`config.mk`:
```
export PLATFORM = asap7
export DESIGN_NAME = ln_vec_feeder
export DESIGN_NICKNAME = d
export VERILOG_FILES = /design/src/rtl/ln_vec_feeder.sv
export SDC_FILE = /design/constraint.sdc
export NUM_CORES = 1
export LEC_CHECK = 0
export BUFFER_PORTS_ARGS = -buffer_cell BUFx3_ASAP7_75t_R
export CORE_MARGIN = 1
export CORE_UTILIZATION = 30
export CORNER = WC
export DETAILED_ROUTE_END_ITERATION = 8
export HOLD_SLACK_MARGIN = 12.0
export PLACE_DENSITY = 0.52
export SYNTH_ARGS = -nofsm -noshare
export SYNTH_HDL_FRONTEND = slang
export SYNTH_SLANG_ARGS = --single-unit
```
`constraint.sdc`:
```
# times in ps, capacitances in fF
create_clock -name clk -period 670 [get_ports clk]
set_input_delay 0 -clock clk [delete_from_list [all_inputs] [get_ports clk]]
set_output_delay 0 -clock clk [all_outputs]
set_load 2 [all_outputs]
```
`src/rtl/ln_vec_feeder.sv`:
```
// ln_vec_feeder: streams one token vector into the layer-norm vector engine.
// On an accepted start it presents data_num and the in/out scale positions for one cycle. It then
// reads one activation word and one gamma/beta word per cycle from the SRAMs and forwards them
// BUS_NUM lanes per beat. Lanes past data_num on the last beat are masked to zero.
// Ports:
//   clk, rst_n                 clock, async active-low reset
//   start, cmd_*               command pulse and its fields (sampled only when idle)
//   act_rd_*, prm_rd_*         SRAM read ports (data returns RD_LAT cycles after enable)
//   gamma_rd_data/beta_rd_data parameter SRAM read data
//   ln_*                       layer-norm engine config and data bus (all registered)
//   busy, done                 command status
module ln_vec_feeder #(
  parameter int unsigned BUS_NUM         = 8,
  parameter int unsigned DATA_NUM_WIDTH  = 10,
  parameter int unsigned SCALA_POS_WIDTH = 5,
  parameter int unsigned ADDR_WIDTH      = 8,
  parameter int unsigned RD_LAT          = 1,
  parameter int unsigned sig_width       = 7,
  parameter int unsigned exp_width       = 8
) (
  input  logic                                          clk,
  input  logic                                          rst_n,
  input  logic                                          start,
  input  logic [DATA_NUM_WIDTH-1:0]                     cmd_data_num,
  input  logic [SCALA_POS_WIDTH-1:0]                    cmd_in_scale_pos,
  input  logic [SCALA_POS_WIDTH-1:0]                    cmd_out_scale_pos,
  input  logic [ADDR_WIDTH-1:0]                         cmd_act_base,
  input  logic [ADDR_WIDTH-1:0]                         cmd_prm_base,
  output logic                                          act_rd_en,
  output logic [ADDR_WIDTH-1:0]                         act_rd_addr,
  input  logic [BUS_NUM*8-1:0]                          act_rd_data,
  output logic                                          prm_rd_en,
  output logic [ADDR_WIDTH-1:0]                         prm_rd_addr,
  input  logic [BUS_NUM*(sig_width+exp_width+1)-1:0]    gamma_rd_data,
  input  logic [BUS_NUM*(sig_width+exp_width+1)-1:0]    beta_rd_data,
  output logic [DATA_NUM_WIDTH-1:0]                     ln_data_num,
  output logic                                          ln_data_num_vld,
  output logic [SCALA_POS_WIDTH-1:0]                    ln_in_scale_pos,
  output logic                                          ln_in_scale_pos_vld,
  output logic [SCALA_POS_WIDTH-1:0]                    ln_out_scale_pos,
  output logic                                          ln_out_scale_pos_vld,
  output logic [BUS_NUM*8-1:0]                          ln_fixed_data,
  output logic [BUS_NUM-1:0]                            ln_fixed_data_vld,
  output logic [BUS_NUM*(sig_width+exp_width+1)-1:0]    ln_gamma,
  output logic [BUS_NUM-1:0]                            ln_gamma_vld,
  output logic [BUS_NUM*(sig_width+exp_width+1)-1:0]    ln_beta,
  output logic [BUS_NUM-1:0]                            ln_beta_vld,
  output logic                                          busy,
  output logic                                          done
);
  localparam int unsigned FW    = sig_width + exp_width + 1;
  localparam int unsigned LgBus = $clog2(BUS_NUM);

  typedef enum logic [1:0] {StIdle, StCfg, StStream, StDrain} state_e;

  state_e                      state_q, state_d;
  logic                        busy_q, busy_d, done_q, done_d, cfg_vld_q, cfg_vld_d;
  logic [DATA_NUM_WIDTH-1:0]   num_q, num_d, cnt_q, cnt_d, ln_num_q, ln_num_d;
  logic [SCALA_POS_WIDTH-1:0]  in_sp_q, in_sp_d, out_sp_q, out_sp_d;
  logic [ADDR_WIDTH-1:0]       act_addr_q, act_addr_d, prm_addr_q, prm_addr_d;
  logic                        rd_en_q, rd_en_d;
  // Stage 0 is the mask of the beat being read this cycle; stage RD_LAT lines up with its data.
  logic [BUS_NUM-1:0]          pipe_q [RD_LAT+1];
  logic [BUS_NUM-1:0]          pipe_d [RD_LAT+1];
  logic [BUS_NUM*8-1:0]        data_q, data_d;
  logic [BUS_NUM*FW-1:0]       gamma_q, gamma_d, beta_q, beta_d;
  logic [BUS_NUM-1:0]          vld_q, vld_d;

  logic [DATA_NUM_WIDTH-1:0]   beats;
  logic [LgBus-1:0]            rem;
  logic [BUS_NUM-1:0]          last_mask, issue_mask, out_mask;
  logic                        pending;

  assign rem   = num_q[LgBus-1:0];
  assign beats = (num_q >> LgBus) + DATA_NUM_WIDTH'(rem != '0);

  always_comb begin
    last_mask = '0;
    for (int unsigned i = 0; i < BUS_NUM; i++) begin
      last_mask[i] = (rem == '0) || (i < 32'(rem));
    end
    pending = 1'b0;
    for (int unsigned i = 0; i <= RD_LAT; i++) begin
      pending = pending | (|pipe_q[i]);
    end
  end

  always_comb begin
    state_d    = state_q;
    busy_d     = busy_q;
    done_d     = 1'b0;
    cfg_vld_d  = 1'b0;
    ln_num_d   = '0;
    num_d      = num_q;
    in_sp_d    = in_sp_q;
    out_sp_d   = out_sp_q;
    cnt_d      = cnt_q;
    act_addr_d = act_addr_q;
    prm_addr_d = prm_addr_q;
    rd_en_d    = 1'b0;
    issue_mask = '0;
    unique case (state_q)
      StIdle: begin
        if (start) begin
          num_d      = cmd_data_num;
          in_sp_d    = cmd_in_scale_pos;
          out_sp_d   = cmd_out_scale_pos;
          act_addr_d = cmd_act_base;
          prm_addr_d = cmd_prm_base;
          cnt_d      = '0;
          cfg_vld_d  = 1'b1;
          ln_num_d   = cmd_data_num;
          busy_d     = 1'b1;
          state_d    = StCfg;
        end
      end
      StCfg: begin
        if (beats == '0) begin
          // Nothing to stream: finish straight from config.
          done_d  = 1'b1;
          busy_d  = 1'b0;
          state_d = StDrain;
        end else begin
          rd_en_d    = 1'b1;
          cnt_d      = DATA_NUM_WIDTH'(1);
          issue_mask = (beats == DATA_NUM_WIDTH'(1)) ? last_mask : '1;
          state_d    = StStream;
        end
      end
      StStream: begin
        if (cnt_q < beats) begin
          rd_en_d    = 1'b1;
          act_addr_d = act_addr_q + ADDR_WIDTH'(1);
          prm_addr_d = prm_addr_q + ADDR_WIDTH'(1);
          cnt_d      = cnt_q + DATA_NUM_WIDTH'(1);
          issue_mask = (cnt_d == beats) ? last_mask : '1;
        end else begin
          state_d = StDrain;
        end
      end
      StDrain: begin
        if (done_q) begin
          state_d = StIdle;
        end else if (!pending) begin
          done_d = 1'b1;
          busy_d = 1'b0;
        end
      end
      default: state_d = StIdle;
    endcase
  end

  always_comb begin
    pipe_d[0] = issue_mask;
    for (int unsigned i = 1; i <= RD_LAT; i++) begin
      pipe_d[i] = pipe_q[i-1];
    end
    out_mask = pipe_q[RD_LAT];
    vld_d    = out_mask;
    data_d   = '0;
    gamma_d  = '0;
    beta_d   = '0;
    for (int unsigned i = 0; i < BUS_NUM; i++) begin
      if (out_mask[i]) begin
        data_d[i*8 +: 8]   = act_rd_data[i*8 +: 8];
        gamma_d[i*FW +: FW] = gamma_rd_data[i*FW +: FW];
        beta_d[i*FW +: FW]  = beta_rd_data[i*FW +: FW];
      end
    end
  end

  always_ff @(posedge clk or negedge rst_n) begin
    if (!rst_n) begin
      state_q    <= StIdle;
      busy_q     <= 1'b0;
      done_q     <= 1'b0;
      cfg_vld_q  <= 1'b0;
      ln_num_q   <= '0;
      num_q      <= '0;
      in_sp_q    <= '0;
      out_sp_q   <= '0;
      cnt_q      <= '0;
      act_addr_q <= '0;
      prm_addr_q <= '0;
      rd_en_q    <= 1'b0;
      for (int unsigned i = 0; i <= RD_LAT; i++) pipe_q[i] <= '0;
      data_q     <= '0;
      gamma_q    <= '0;
      beta_q     <= '0;
      vld_q      <= '0;
    end else begin
      state_q    <= state_d;
      busy_q     <= busy_d;
      done_q     <= done_d;
      cfg_vld_q  <= cfg_vld_d;
      ln_num_q   <= ln_num_d;
      num_q      <= num_d;
      in_sp_q    <= in_sp_d;
      out_sp_q   <= out_sp_d;
      cnt_q      <= cnt_d;
      act_addr_q <= act_addr_d;
      prm_addr_q <= prm_addr_d;
      rd_en_q    <= rd_en_d;
      for (int unsigned i = 0; i <= RD_LAT; i++) pipe_q[i] <= pipe_d[i];
      data_q     <= data_d;
      gamma_q    <= gamma_d;
      beta_q     <= beta_d;
      vld_q      <= vld_d;
    end
  end

  // Scale positions are only driven alongside their valid pulse.
  logic [SCALA_POS_WIDTH-1:0] ln_in_q, ln_out_q;
  always_ff @(posedge clk or negedge rst_n) begin
    if (!rst_n) begin
      ln_in_q  <= '0;
      ln_out_q <= '0;
    end else begin
      ln_in_q  <= cfg_vld_d ? in_sp_d : '0;
      ln_out_q <= cfg_vld_d ? out_sp_d : '0;
    end
  end

  assign act_rd_en            = rd_en_q;
  assign prm_rd_en            = rd_en_q;
  assign act_rd_addr          = act_addr_q;
  assign prm_rd_addr          = prm_addr_q;
  assign ln_data_num          = ln_num_q;
  assign ln_data_num_vld      = cfg_vld_q;
  assign ln_in_scale_pos      = ln_in_q;
  assign ln_in_scale_pos_vld  = cfg_vld_q;
  assign ln_out_scale_pos     = ln_out_q;
  assign ln_out_scale_pos_vld = cfg_vld_q;
  assign ln_fixed_data        = data_q;
  assign ln_fixed_data_vld    = vld_q;
  assign ln_gamma             = gamma_q;
  assign ln_gamma_vld         = vld_q;
  assign ln_beta              = beta_q;
  assign ln_beta_vld          = vld_q;
  assign busy                 = busy_q;
  assign done                 = done_q;

endmodule

```
Word level (Yosys, flattened, before mapping). Cells that the tools add are included.

Register bits: 416. Latch bits: 0. RAM bits: 0. Memory bits (read-only): 0. Bits of input ports: 359. Output and inout port bits: 387. Word-level logic and storage cells: 133. Memories kept: 0.

Add/subtract/negate cells: 4. Multipliers: 0. Div/mod/pow operators: 0. Magnitude comparators: 8. Equal/unequal tests: 13. Shifts and indexed selects: 0. Multiplexer cells: 66. Bitwise gates (word level): 1. Reduce and logical (&&, ||, !) cells: 21.

Operator list (number): two-way mux 16 bit (16); two-way mux 8 bit (16); two-way mux 10 bit (5); one-hot mux 8 bit (2 select lines) (3); two-way mux 5 bit (6); one-hot mux 10 bit (3 select lines) (1); adder 8 x 1 -> 8 bit, second input constant (2); inequality test 2 bit, second input constant (8); OR reduction 8 bit (2); two-way mux 1 bit (12); adder 10 x 1 -> 10 bit, second input constant (1); equality test 10 x 8 -> 1 bit (1); logical NOT 10 bit (1); < comparator 10 x 8 -> 1 bit (1); < comparator 3 bit, first input constant (3); nonzero test 3 bit (3); adder 7 x 1 -> 8 bit (1); equality test 8 x 1 -> 1 bit, second input constant (1); one-hot mux 2 bit (4 select lines) (1); logical OR 1 bit (7); < comparator 1 x 3 -> 1 bit, first input constant (2); < comparator 2 x 3 -> 1 bit, first input constant (2); two-way mux 2 bit (3); AND reduction 3 bit (2); 11 further kinds (13).

Longest topological paths before layout. Gate-level depths: netlist of the first run.

Depth after elaboration: 6. Gate-level depth with buffers: 12. Mapped depth without buffers: 8.

Worst setup path before layout of the first run. No wires, ideal clock.

Path kind: flip-flop to flip-flop. From: register num_q[4]. To: register act_addr_q[0], in the netlist act_rd_addr[0]. Arrival time: 584.0 ps. Data required time: 637.0 ps. Setup slack: 53.1 ps. Cell stages (with the launch flop): 12. Path buffers: 3. Clock period less this slack: 616.9 ps. Path through: DFFASRHQNx1 -> BUFx6f -> OR4x1 -> OR3x1 -> AO21x1 -> OA211x2 -> AOI221x1 -> AO31x2 -> BUFx12f -> AO221x1 -> OA211x2 -> BUFx3.

Longest elaborated chain between the ends: 4.

RTL lines: start: declaration (line 58) `logic [DATA_NUM_WIDTH-1:0] num_q, num_d, cnt_q, cnt_d, ln_num_q, ln_num_d;`; start signal: assignment (line 197) `num_q <= num_d;`; adder 7 x 1 -> 8 bit (line 75) `assign beats = (num_q >> LgBus) + DATA_NUM_WIDTH'(rem != '0);`; < comparator 10 x 8 -> 1 bit (line 131) `if (cnt_q < beats) begin`; inequality test 2 bit (no line); AND reduction 3 bit (no line); end signal: assignment (line 201) `act_addr_q <= act_addr_d;`; end: declaration (line 60) `logic [ADDR_WIDTH-1:0] act_addr_q, act_addr_d, prm_addr_q, prm_addr_d;`.

Every way passes these cells. A chain may end at the register's enable or synchronous reset.

Worst setup path in the final report of the first run.
From: register num_q[2]. To: register act_addr_q[5], in the netlist act_rd_addr[5].

Longest elaborated chain between the ends: 5.

RTL lines (line): nonzero test 3 bit (75); adder 7 x 1 -> 8 bit (75); < comparator 10 x 8 -> 1 bit (131); inequality test 2 bit (no line); AND reduction 3 bit (no line).

Every way passes these cells.

==> results of run 1 <==
[worst max-delay path, cell delays in order, from the launching register on]
cell         delay, ps
DFFASRHQNx1        110
AND3x1              56
BUFx2               50
OAI21x1             29
AO21x1              53
AND3x1              53
AOI221x1            56
AO31x2              58
NAND2x2             58
AO22x2              52
BUFx2               26
[path summary, 6_finish.rpt]
check	startpoint	end	slack, ps	cells after the start
max	num_q[2]	act_rd_addr[5]	21	10
min	beta_rd_data[74]	ln_beta[74]	-35	5
max reg2reg	num_q[2]	act_rd_addr[5]	21	10
min reg2reg	pipe_d[7]	out_mask[7]	72	1
max in group asynchronous	rst_n	ln_fixed_data[53]	432	7
min in group asynchronous	rst_n	ln_beta[61]	12	5
[power by group]
part           total [mW]  switching [mW]  internal (mW)
sequential          0.688          0.0609          0.626
combinational       0.983           0.444          0.534
clock               0.434           0.198          0.236
[area by class of cell]
cell class	count	area (um2)
inverters	414	18.23
clock inverters	7	0.5395
clock buffers	36	9.506
well taps	258	7.523
fillers	3896	352.7
tie cells	405	17.71
flip-flops and latches	405	153.5
repair buffers	2047	160.6
multi-input cells	591	57.53
[through the flow]
| step | total power [mW] | cells |
|---|---|---|
| floorplan | 1.164 | 1894 |
| global placement | 1.471 | 2843 |
| detailed placement | 1.477 | 2843 |
| CTS | 2.003 | 3464 |
| global route | 2.180 | 4163 |
| finish | 2.104 | 4163 |
[registers in the layout, indices dropped and copies added, names as in the netlist, 2 cells and up]
| signal | count |
|---|---|
| cnt_q | 10 |
| act_rd_addr | 8 |
| out_mask | 8 |
| ln_gamma | 128 |
| ln_out_scale_pos | 5 |
| state_q | 2 |
| ln_in_scale_pos | 5 |
| ln_data_num | 10 |
| pipe_d | 8 |
| prm_rd_addr | 8 |
| num_q | 10 |
| ln_beta | 128 |
| ln_beta_vld | 8 |
| ln_fixed_data | 64 |
[synth_stat cells (2+ instances only)]
| cell type | count |
|---|---|
| AND5x1 | 5 |
| DFFASRHQNx1 | 405 |
| XNOR2x2 | 13 |
| OR2x2 | 9 |
| OA21x2 | 12 |
| INVx1 | 414 |
| NAND2x1 | 8 |
| AOI22x1 | 2 |
| AO31x2 | 2 |
| OA211x2 | 10 |
| AO32x1 | 15 |
| AO21x1 | 38 |
| AOI21x1 | 4 |
| AO22x2 | 11 |
| AND4x1 | 7 |
| OR4x1 | 8 |
| AO22x1 | 11 |
| AO221x1 | 5 |
| NOR2x1 | 14 |
| OR3x1 | 21 |
| BUFx3 | 3 |
| AND3x1 | 17 |
| NAND3x1 | 2 |
| AND2x2 | 354 |
| BUFx2 | 72 |
| BUFx12f | 2 |
| OAI21x1 | 10 |
| NOR3x1 | 2 |
| BUFx6f | 3 |
[layer usage]
metal  up-vias  GRT usage [%]  wire (um)
M1        8686              -          -
M2       12055          19.09       2552
M3        1609          19.45       4022
M4         479          5.293       1072
M5           0          3.972        475
M6           0              0          0
M7           -              0          0
[cells by family after synthesis]
| group | share of synthesized area (%) |
|---|---|
| compound gates | 6.205 |
| fa+ha+maj | 0.05573 |
| buf+inv | 10.44 |
| flops | 65.21 |
| xor+xnor | 0.9536 |
| other cells | 0.01858 |
| simple gates | 17.12 |
[repair_timing]
item | CTS | global route
hold buffers | 578 | 696
endpoints found under the hold margin | 784 | 381
endpoints found under the setup margin | 0 | 8
setup buffers | 0 | 2
==> impl_metrics.json, run 1 <==
{
  "outcome": "finished with violations",
  "violations": "hold timing",
  "synth_top_area_share_pct": 65.21,
  "cp.required_ps": 768,
  "synthFlopType": "DFFASRHQNx1",
  "max_freq_mhz": 1542,
  "yosys.area.top_type": "DFFASRHQNx1",
  "hold_viol_final": 278,
  "clkLatencyLatePin_ps": 139,
  "synth_seq_area_share_pct": 65.21,
  "finalMaxSlewViolations": 0,
  "grt_max_degree": 79,
  "drt-initial-drc-count": 402,
  "grt_pass1_vias": 18775,
  "vias": 22829,
  "synth_cell_types": 40,
  "maxCapViolations": 0,
  "arrival_ps": 747,
  "rsz0062_at_grt": "false",
  "pin_count": 746,
  "cts.sinks": 405,
  "dieArea_um2": 900.9,
  "ir_drop_mv": 2.519,
  "die_h_um": 30.02,
  "relSlewSlack_pct": 21.64,
  "powerDensity_nw_per_um2": 4949,
  "layout-drive-gt1-share_pct": 64.43,
  "insertedDiodeCount": 0,
  "mostFrequentLayoutCell": "BUFx2",
  "hp-class": "in -> reg",
  "grt_overflow_total": 0,
  "power_leakage_nw": 5335,
  "cts_buffers": 25,
  "place_area_um2": 321.7,
  "layout_common_cells": "BUFx2, BUFx3, INVx1",
  "grt.total_usage_pct": 9.678,
  "finalSetupViolCount": 0,
  "gp_congestion": 0.5915,
  "tns_ps": 0,
  "nNetsFinal": 4248,
  "cp-start-kind": "flip-flop",
  "pre_cts_ws_ps": 18.88,
  "tightestPinTransition_ps": 250.8,
  "netlist_area_um2": 235.5,
  "initial_core_util_pct": 30.27,
  "setup_slack_ps": 21.33,
  "avgViaCountPerCell": 5.484,
  "grt_pass1_wl_um": 10870,
  "post-route-period-util_pct": 96.82,
  "fp-row-count": 103,
  "area_delta_synth_final_pct": 80.58,
  "fin_area_um2": 425.2,
  "htree_levels": 1,
  "portBuffers": 745,
  "drc": 0,
  "dp_hpwl_um": 5637,
  "root_buffer": "BUFx8",
  "clk_pin_slew_worst_paths_ps": 25,
  "ys_seq_elements": 405,
  "cts_buffer_depth": 3,
  "synthArstFlopShare_pct": 100.0,
  "synthCells": 1490,
  "wl_per_cell_um": 1.951,
  "fin_crit_ps": 648.7,
  "synth_area_leaders": "DFFASRHQNx1, AND2x2, INVx1",
  "whs_ps": -35.22,
  "worst-setup-path-type": "reg -> reg",
  "worst-path-max-fanout": 16,
  "core_area_um2": 777.9,
  "wirelength_um": 8122,
  "cts_tree": "built",
  "yosys_warnings": 1,
  "die_w_um": 30.02,
  "first_pass_iters": 4,
  "syn_area_per_cell_um2": 0.1580,
  "postLayoutCoreUtil_pct": 54.66,
  "skew_ps": 14.80,
  "ant_nets": 0,
  "cp-end-kind": "flip-flop"
}
(Power assumes the default switching activity.)
==> inputs of run 2 (changes only) <==
- clock period: 670 -> 620 ps (I/O delays scaled with it)
==> run 2 against run 1 <==
- the flow still finishes with violations (hold timing)
- first-iteration DRC count grew 5.2%
- flip-flop and latch count did not move
- sequential power rose by 7.6%
- core utilization up 0.20 points
- clock skew grew 0.71 ps
- worst setup slack lost 6.3 ps
- combinational power up 9%
- final cell count is 0.43% higher
- maximum frequency rose by 7.2%
- critical path type unchanged
- largest power group unchanged
- highest routed layer is now M7
==> impl_metrics.json, run 2 (synthesis gave the netlist of run 1 again) <==
{
  "outcome": "finished with violations",
  "violations": "hold timing",
  "hp-class": "in -> reg",
  "tns_ps": 0,
  "cts_buffer_depth": 3,
  "grt.m3_usage_pct": 19.55,
  "grt_pass1_vias": 19113,
  "postLayoutCoreUtil_pct": 54.85,
  "worst-setup-path-type": "reg -> reg",
  "layout_common_cells": "BUFx2, BUFx3, INVx1",
  "cts_buffers": 25,
  "die_w_um": 30.02,
  "route.m4.wl_um": 1033,
  "hold_viol_final": 276,
  "die_h_um": 30.02,
  "cts.sinks": 405,
  "relSlewSlack_pct": 17.22,
  "maxCapViolations": 0,
  "ir_drop_mv": 2.680,
  "wl_m2_um": 2590,
  "pre_cts_ws_ps": -7.288,
  "fp-row-count": 103,
  "max_freq_mhz": 1653,
  "skew_ps": 15.51,
  "cp.required_ps": 746,
  "post-route-period-util_pct": 97.58,
  "whs_ps": -35.69,
  "clkLatencyLatePin_ps": 138,
  "worst-path-max-fanout": 10,
  "grt_max_degree": 75,
  "avgViaCountPerCell": 5.462,
  "root_buffer": "BUFx8",
  "mostFrequentLayoutCell": "BUFx2",
  "finalSetupViolCount": 0,
  "portBuffers": 745,
  "gp_congestion": 0.5947,
  "clk_pin_slew_worst_paths_ps": 22,
  "htree_levels": 1,
  "cp-start-kind": "flip-flop",
  "m3_length_um": 4050,
  "vias": 22836,
  "ant_nets": 0,
  "first_pass_iters": 6,
  "drc": 0,
  "dp_hpwl_um": 5657,
  "wl_per_cell_um": 1.963,
  "nNetsFinal": 4267,
  "area_delta_synth_final_pct": 81.23,
  "drt-initial-drc-count": 423,
  "power_leakage_nw": 5356,
  "rsz0062_at_grt": "false",
  "arrival_ps": 731,
  "tightestPinTransition_ps": 264.9,
  "cp-end-kind": "flip-flop",
  "fin_crit_ps": 605.0,
  "grt_util_m4_pct": 4.891,
  "insertedDiodeCount": 0,
  "cts_tree": "built",
  "pin_count": 746,
  "core_area_um2": 777.9,
  "powerDensity_nw_per_um2": 5320,
  "grt.total_usage_pct": 9.769,
  "initial_core_util_pct": 30.27,
  "layout-drive-gt1-share_pct": 64.64,
  "grt.busiest_layer": "M3",
  "dieArea_um2": 900.9,
  "finalMaxSlewViolations": 0,
  "grt_overflow_total": 0,
  "setup_slack_ps": 15.00,
  "wirelength_um": 8208,
  "grt.m2_usage_pct": 19.48,
  "power_mw": 2.270,
  "grt_pass1_wl_um": 11000
}
run 2: cell types whose count changed in the layout (fill, tap and decap cells not counted), sizes merged:
cell	previous run	this run
BUF	2083	2100
CKINVDC	0	1
run 2: layer usage:
layer,up-vias,part of all wire [%]
M7,-,0.024
M6,2,0
M5,4,6.5
M4,479,13
M3,1620,49
M2,12009,32
M1,8722,-
run 2: worst max-delay path, cell delays in order, from the launching register on:
cell         delay [ps]
DFFASRHQNx1          93
BUFx2                56
INVx1                30
XNOR2x2              62
AO21x1               33
AO32x1               65
NAND3x1              54
AO31x2               62
BUFx5                60
NOR2x1               24
AO221x1              47
run 2: cell type report:
class / instances / area [um2]
Tap cell: 258 / 7.523
Multi-Input combinational cell: 591 / 57.68
Clock inverter: 8 / 0.9623
Tie cell: 405 / 17.71
Inverter: 414 / 18.23
Sequential cell: 405 / 153.5
Timing Repair Buffer: 2066 / 162.0
Clock buffer: 34 / 9.069
Fill cell: 3902 / 351.2
run 2: stage by stage:
step / instances / instance area, um2
2_1_floorplan: 1894 / 253.1
3_3_place_gp: 2855 / 322.6
3_5_place_dp: 2855 / 322.6
4_1_cts: 3481 / 375.7
5_1_grt: 4181 / 426.7
6_report: 4181 / 426.7
run 2: path summary, 6_finish.rpt:
path / cells after the start / startpoint / endpoint / slack (ps)
worst max-delay path: 10 / num_q[3] / pipe_d[7] / 15
max in group asynchronous: 7 / rst_n / ln_fixed_data[35] / 371
min in group asynchronous: 6 / rst_n / ln_gamma[46] / 34
worst min-delay path: 5 / gamma_rd_data[46] / ln_gamma[46] / -36
worst min register to register: 1 / pipe_d[7] / out_mask[7] / 67
worst max register to register: 10 / num_q[3] / pipe_d[7] / 15
run 2: where the power goes:
part | internal (mW) | switching [mW] | total, mW
Clock | 0.246 | 0.218 | 0.465
Sequential | 0.676 | 0.0635 | 0.740
Combinational | 0.578 | 0.483 | 1.07
run 2: what timing repair did:
item,in CTS,in global routing
hold buffers,581,698
setup buffers,2,2
setup endpoints to repair,20,9
pin swaps,1,2
gates cloned,1,0
hold endpoints to repair,784,379
==> inputs of run 3 (changes only) <==
- CORE_ASPECT_RATIO: unset -> 0.75
==> run 3 against run 2 <==
- the flow still finishes with violations (hold timing)
- non-clock buffer count is 16 lower
- sequential share of layout area is 0.16 points higher
- maximum frequency hardly changed
- clock power hardly changed
- highest routed layer unchanged
==> impl_metrics.json, run 3 (synthesis gave the netlist of run 1 again) <==
{
  "holdPathEnd": "ln_in_scale_pos[0]",
  "worstPathBufferInverterCount": 1,
  "m3_length_um": 3925,
  "wl_per_cell_um": 1.947,
  "nNetsFinal": 4251,
  "die_h_um": 26.26,
  "relSlewSlack_pct": 13.63,
  "cp-end-kind": "flip-flop",
  "ff2ff_setup_slack_ps": 15,
  "pin_count": 746,
  "grt.total_usage_pct": 9.741,
  "rsz0062_at_grt": "false",
  "multi_input_area_um2": 57.91,
  "crit_top_cell": "OA211x2",
  "wl_m2_um": 2624,
  "fillCellCount": 3967,
  "post-route-period-util_pct": 97.56,
  "portBuffers": 745,
  "fin_crit_ps": 604.9,
  "gp_congestion": 0.5735,
  "insertedDiodeCount": 0,
  "pre_cts_ws_ps": -12.26,
  "cts_tree": "built",
  "wirelength_um": 8049,
  "power_leakage_nw": 5345,
  "arrival_ps": 712,
  "topRoutingLayerUsed": "M7",
  "cp_slowest_stage_delay_ps": 94,
  "worstHoldStart": "cmd_in_scale_pos[0]",
  "first_pass_iters": 4,
  "tightestPinTransition_ps": 276.4,
  "cp-start-kind": "flip-flop",
  "path_cells": "OR4x1, OR3x1, AO21x1, OA211x2, AOI221x1, BUFx3, AO31x2, OR2x2, OA211x2",
  "clkLatencyLatePin_ps": 141,
  "setup_slack_ps": 15.11,
  "worst-path-max-fanout": 10,
  "avgViaCountPerCell": 5.471,
  "finalSetupViolCount": 0,
  "grt_max_degree": 72,
  "mostFrequentLayoutCell": "BUFx2",
  "dieArea_um2": 902.0,
  "die_w_um": 34.35,
  "dp_hpwl_um": 5666,
  "r2r_cells": 9,
  "ant_nets": 0,
  "min_path_cells": 5,
  "route.m4.wl_um": 956,
  "worst_r2r_startpoint": "num_q[6]",
  "violations": "hold timing",
  "finalMaxSlewViolations": 0,
  "cp.required_ps": 727,
  "powerDensity_nw_per_um2": 5344,
  "htree_levels": 1,
  "whs_ps": -39.09,
  "fin_area_um2": 424.9,
  "vias": 22613,
  "fp-row-count": 89,
  "max_freq_mhz": 1653,
  "grt_pass1_wl_um": 11040,
  "skew_ps": 15.11,
  "drt-initial-drc-count": 437,
  "worst-setup-path-type": "reg -> reg",
  "drc": 0,
  "tns_ps": 0,
  "core_area_um2": 776.0,
  "regArea_um2": 153.5,
  "path_delay_family": "compound AO/OA/AOI/OAI gates",
  "hp-class": "in -> reg",
  "hold_viol_final": 290,
  "maxCapViolations": 0,
  "root_buffer": "BUFx8",
  "layout-drive-gt1-share_pct": 64.53,
  "outcome": "finished with violations",
  "power_mw": 2.271,
  "grt_overflow_total": 0,
  "place_area_um2": 321.3,
  "clk_pin_slew_worst_paths_ps": 26,
  "cts_buffer_depth": 3,
  "r2r-end": "prm_rd_addr[0]",
  "cts_buffers": 24,
  "ir_drop_mv": 3.265,
  "area_delta_synth_final_pct": 80.44,
  "cts.sinks": 405,
  "crit_slowest_cell": "DFFASRHQNx1",
  "grt_pass1_vias": 19011,
  "initial_core_util_pct": 30.34,
  "layout_common_cells": "BUFx2, BUFx3, INVx1"
}
run 3: cell types whose count changed in the layout (fill, tap and decap cells not counted), sizes merged:
cell,before,now
AO31,3,4
BUF,2100,2085
INV,421,422
run 3: cell type report:
cell class              count  share of cell area (%)
well taps                 223                   1.531
clock inverters             9                  0.2402
multi-input cells         592                   13.63
inverters                 414                   4.290
repair buffers           2050                   37.86
tie cells                 405                   4.170
clock buffers              35                   2.141
flip-flops and latches    405                   36.14
run 3: routing by layer:
metal	up-vias	track usage, %
M7	-	0.06139
M6	2	0
M5	2	4.412
M4	531	4.882
M3	1483	19.15
M2	11898	19.63
M1	8697	-
run 3: timing repair:
action | 4_1_cts | 5_1_grt
pin swaps | 1 | 2
setup buffers | 2 | 3
gates cloned | 1 | 1
hold buffers | 575 | 690
endpoints found under the setup margin | 18 | 23
endpoints found under the hold margin | 784 | 379
run 3: report_power, final:
| group | internal (mW) | switching [mW] |
|---|---|---|
| clock network | 0.247 | 0.220 |
| registers | 0.676 | 0.0642 |
| logic | 0.580 | 0.479 |
run 3: through the flow:
| stage | utilization (%) | std cells |
|---|---|---|
| floorplan | - | 1894 |
| global placement | 41.41 | 2817 |
| detailed placement | 41.41 | 2817 |
| CTS | 48.19 | 3439 |
| global route | 54.75 | 4133 |
| finish | 54.75 | 4133 |
run 3: worst max path at each step:
stage	start	to	slack, ps	depth (start not counted)
final	num_q[6]	prm_rd_addr[0]	15	9
after floorplan	num_q[4]	act_rd_addr[0]	3	11
after CTS	num_q[2]	pipe_d[7]	0.4	10
after global routing	num_q[6]	act_rd_addr[0]	1	9
after global placement	num_q[0]	prm_rd_addr[0]	-11	9
after detailed placement	num_q[2]	prm_rd_addr[0]	-12	9
run 3: tightest hold or removal path, delay by kind of cell:
family | cells | cell delay, ps
buffers and inverters | 4 | 101
AND/OR/NAND/NOR | 1 | 28
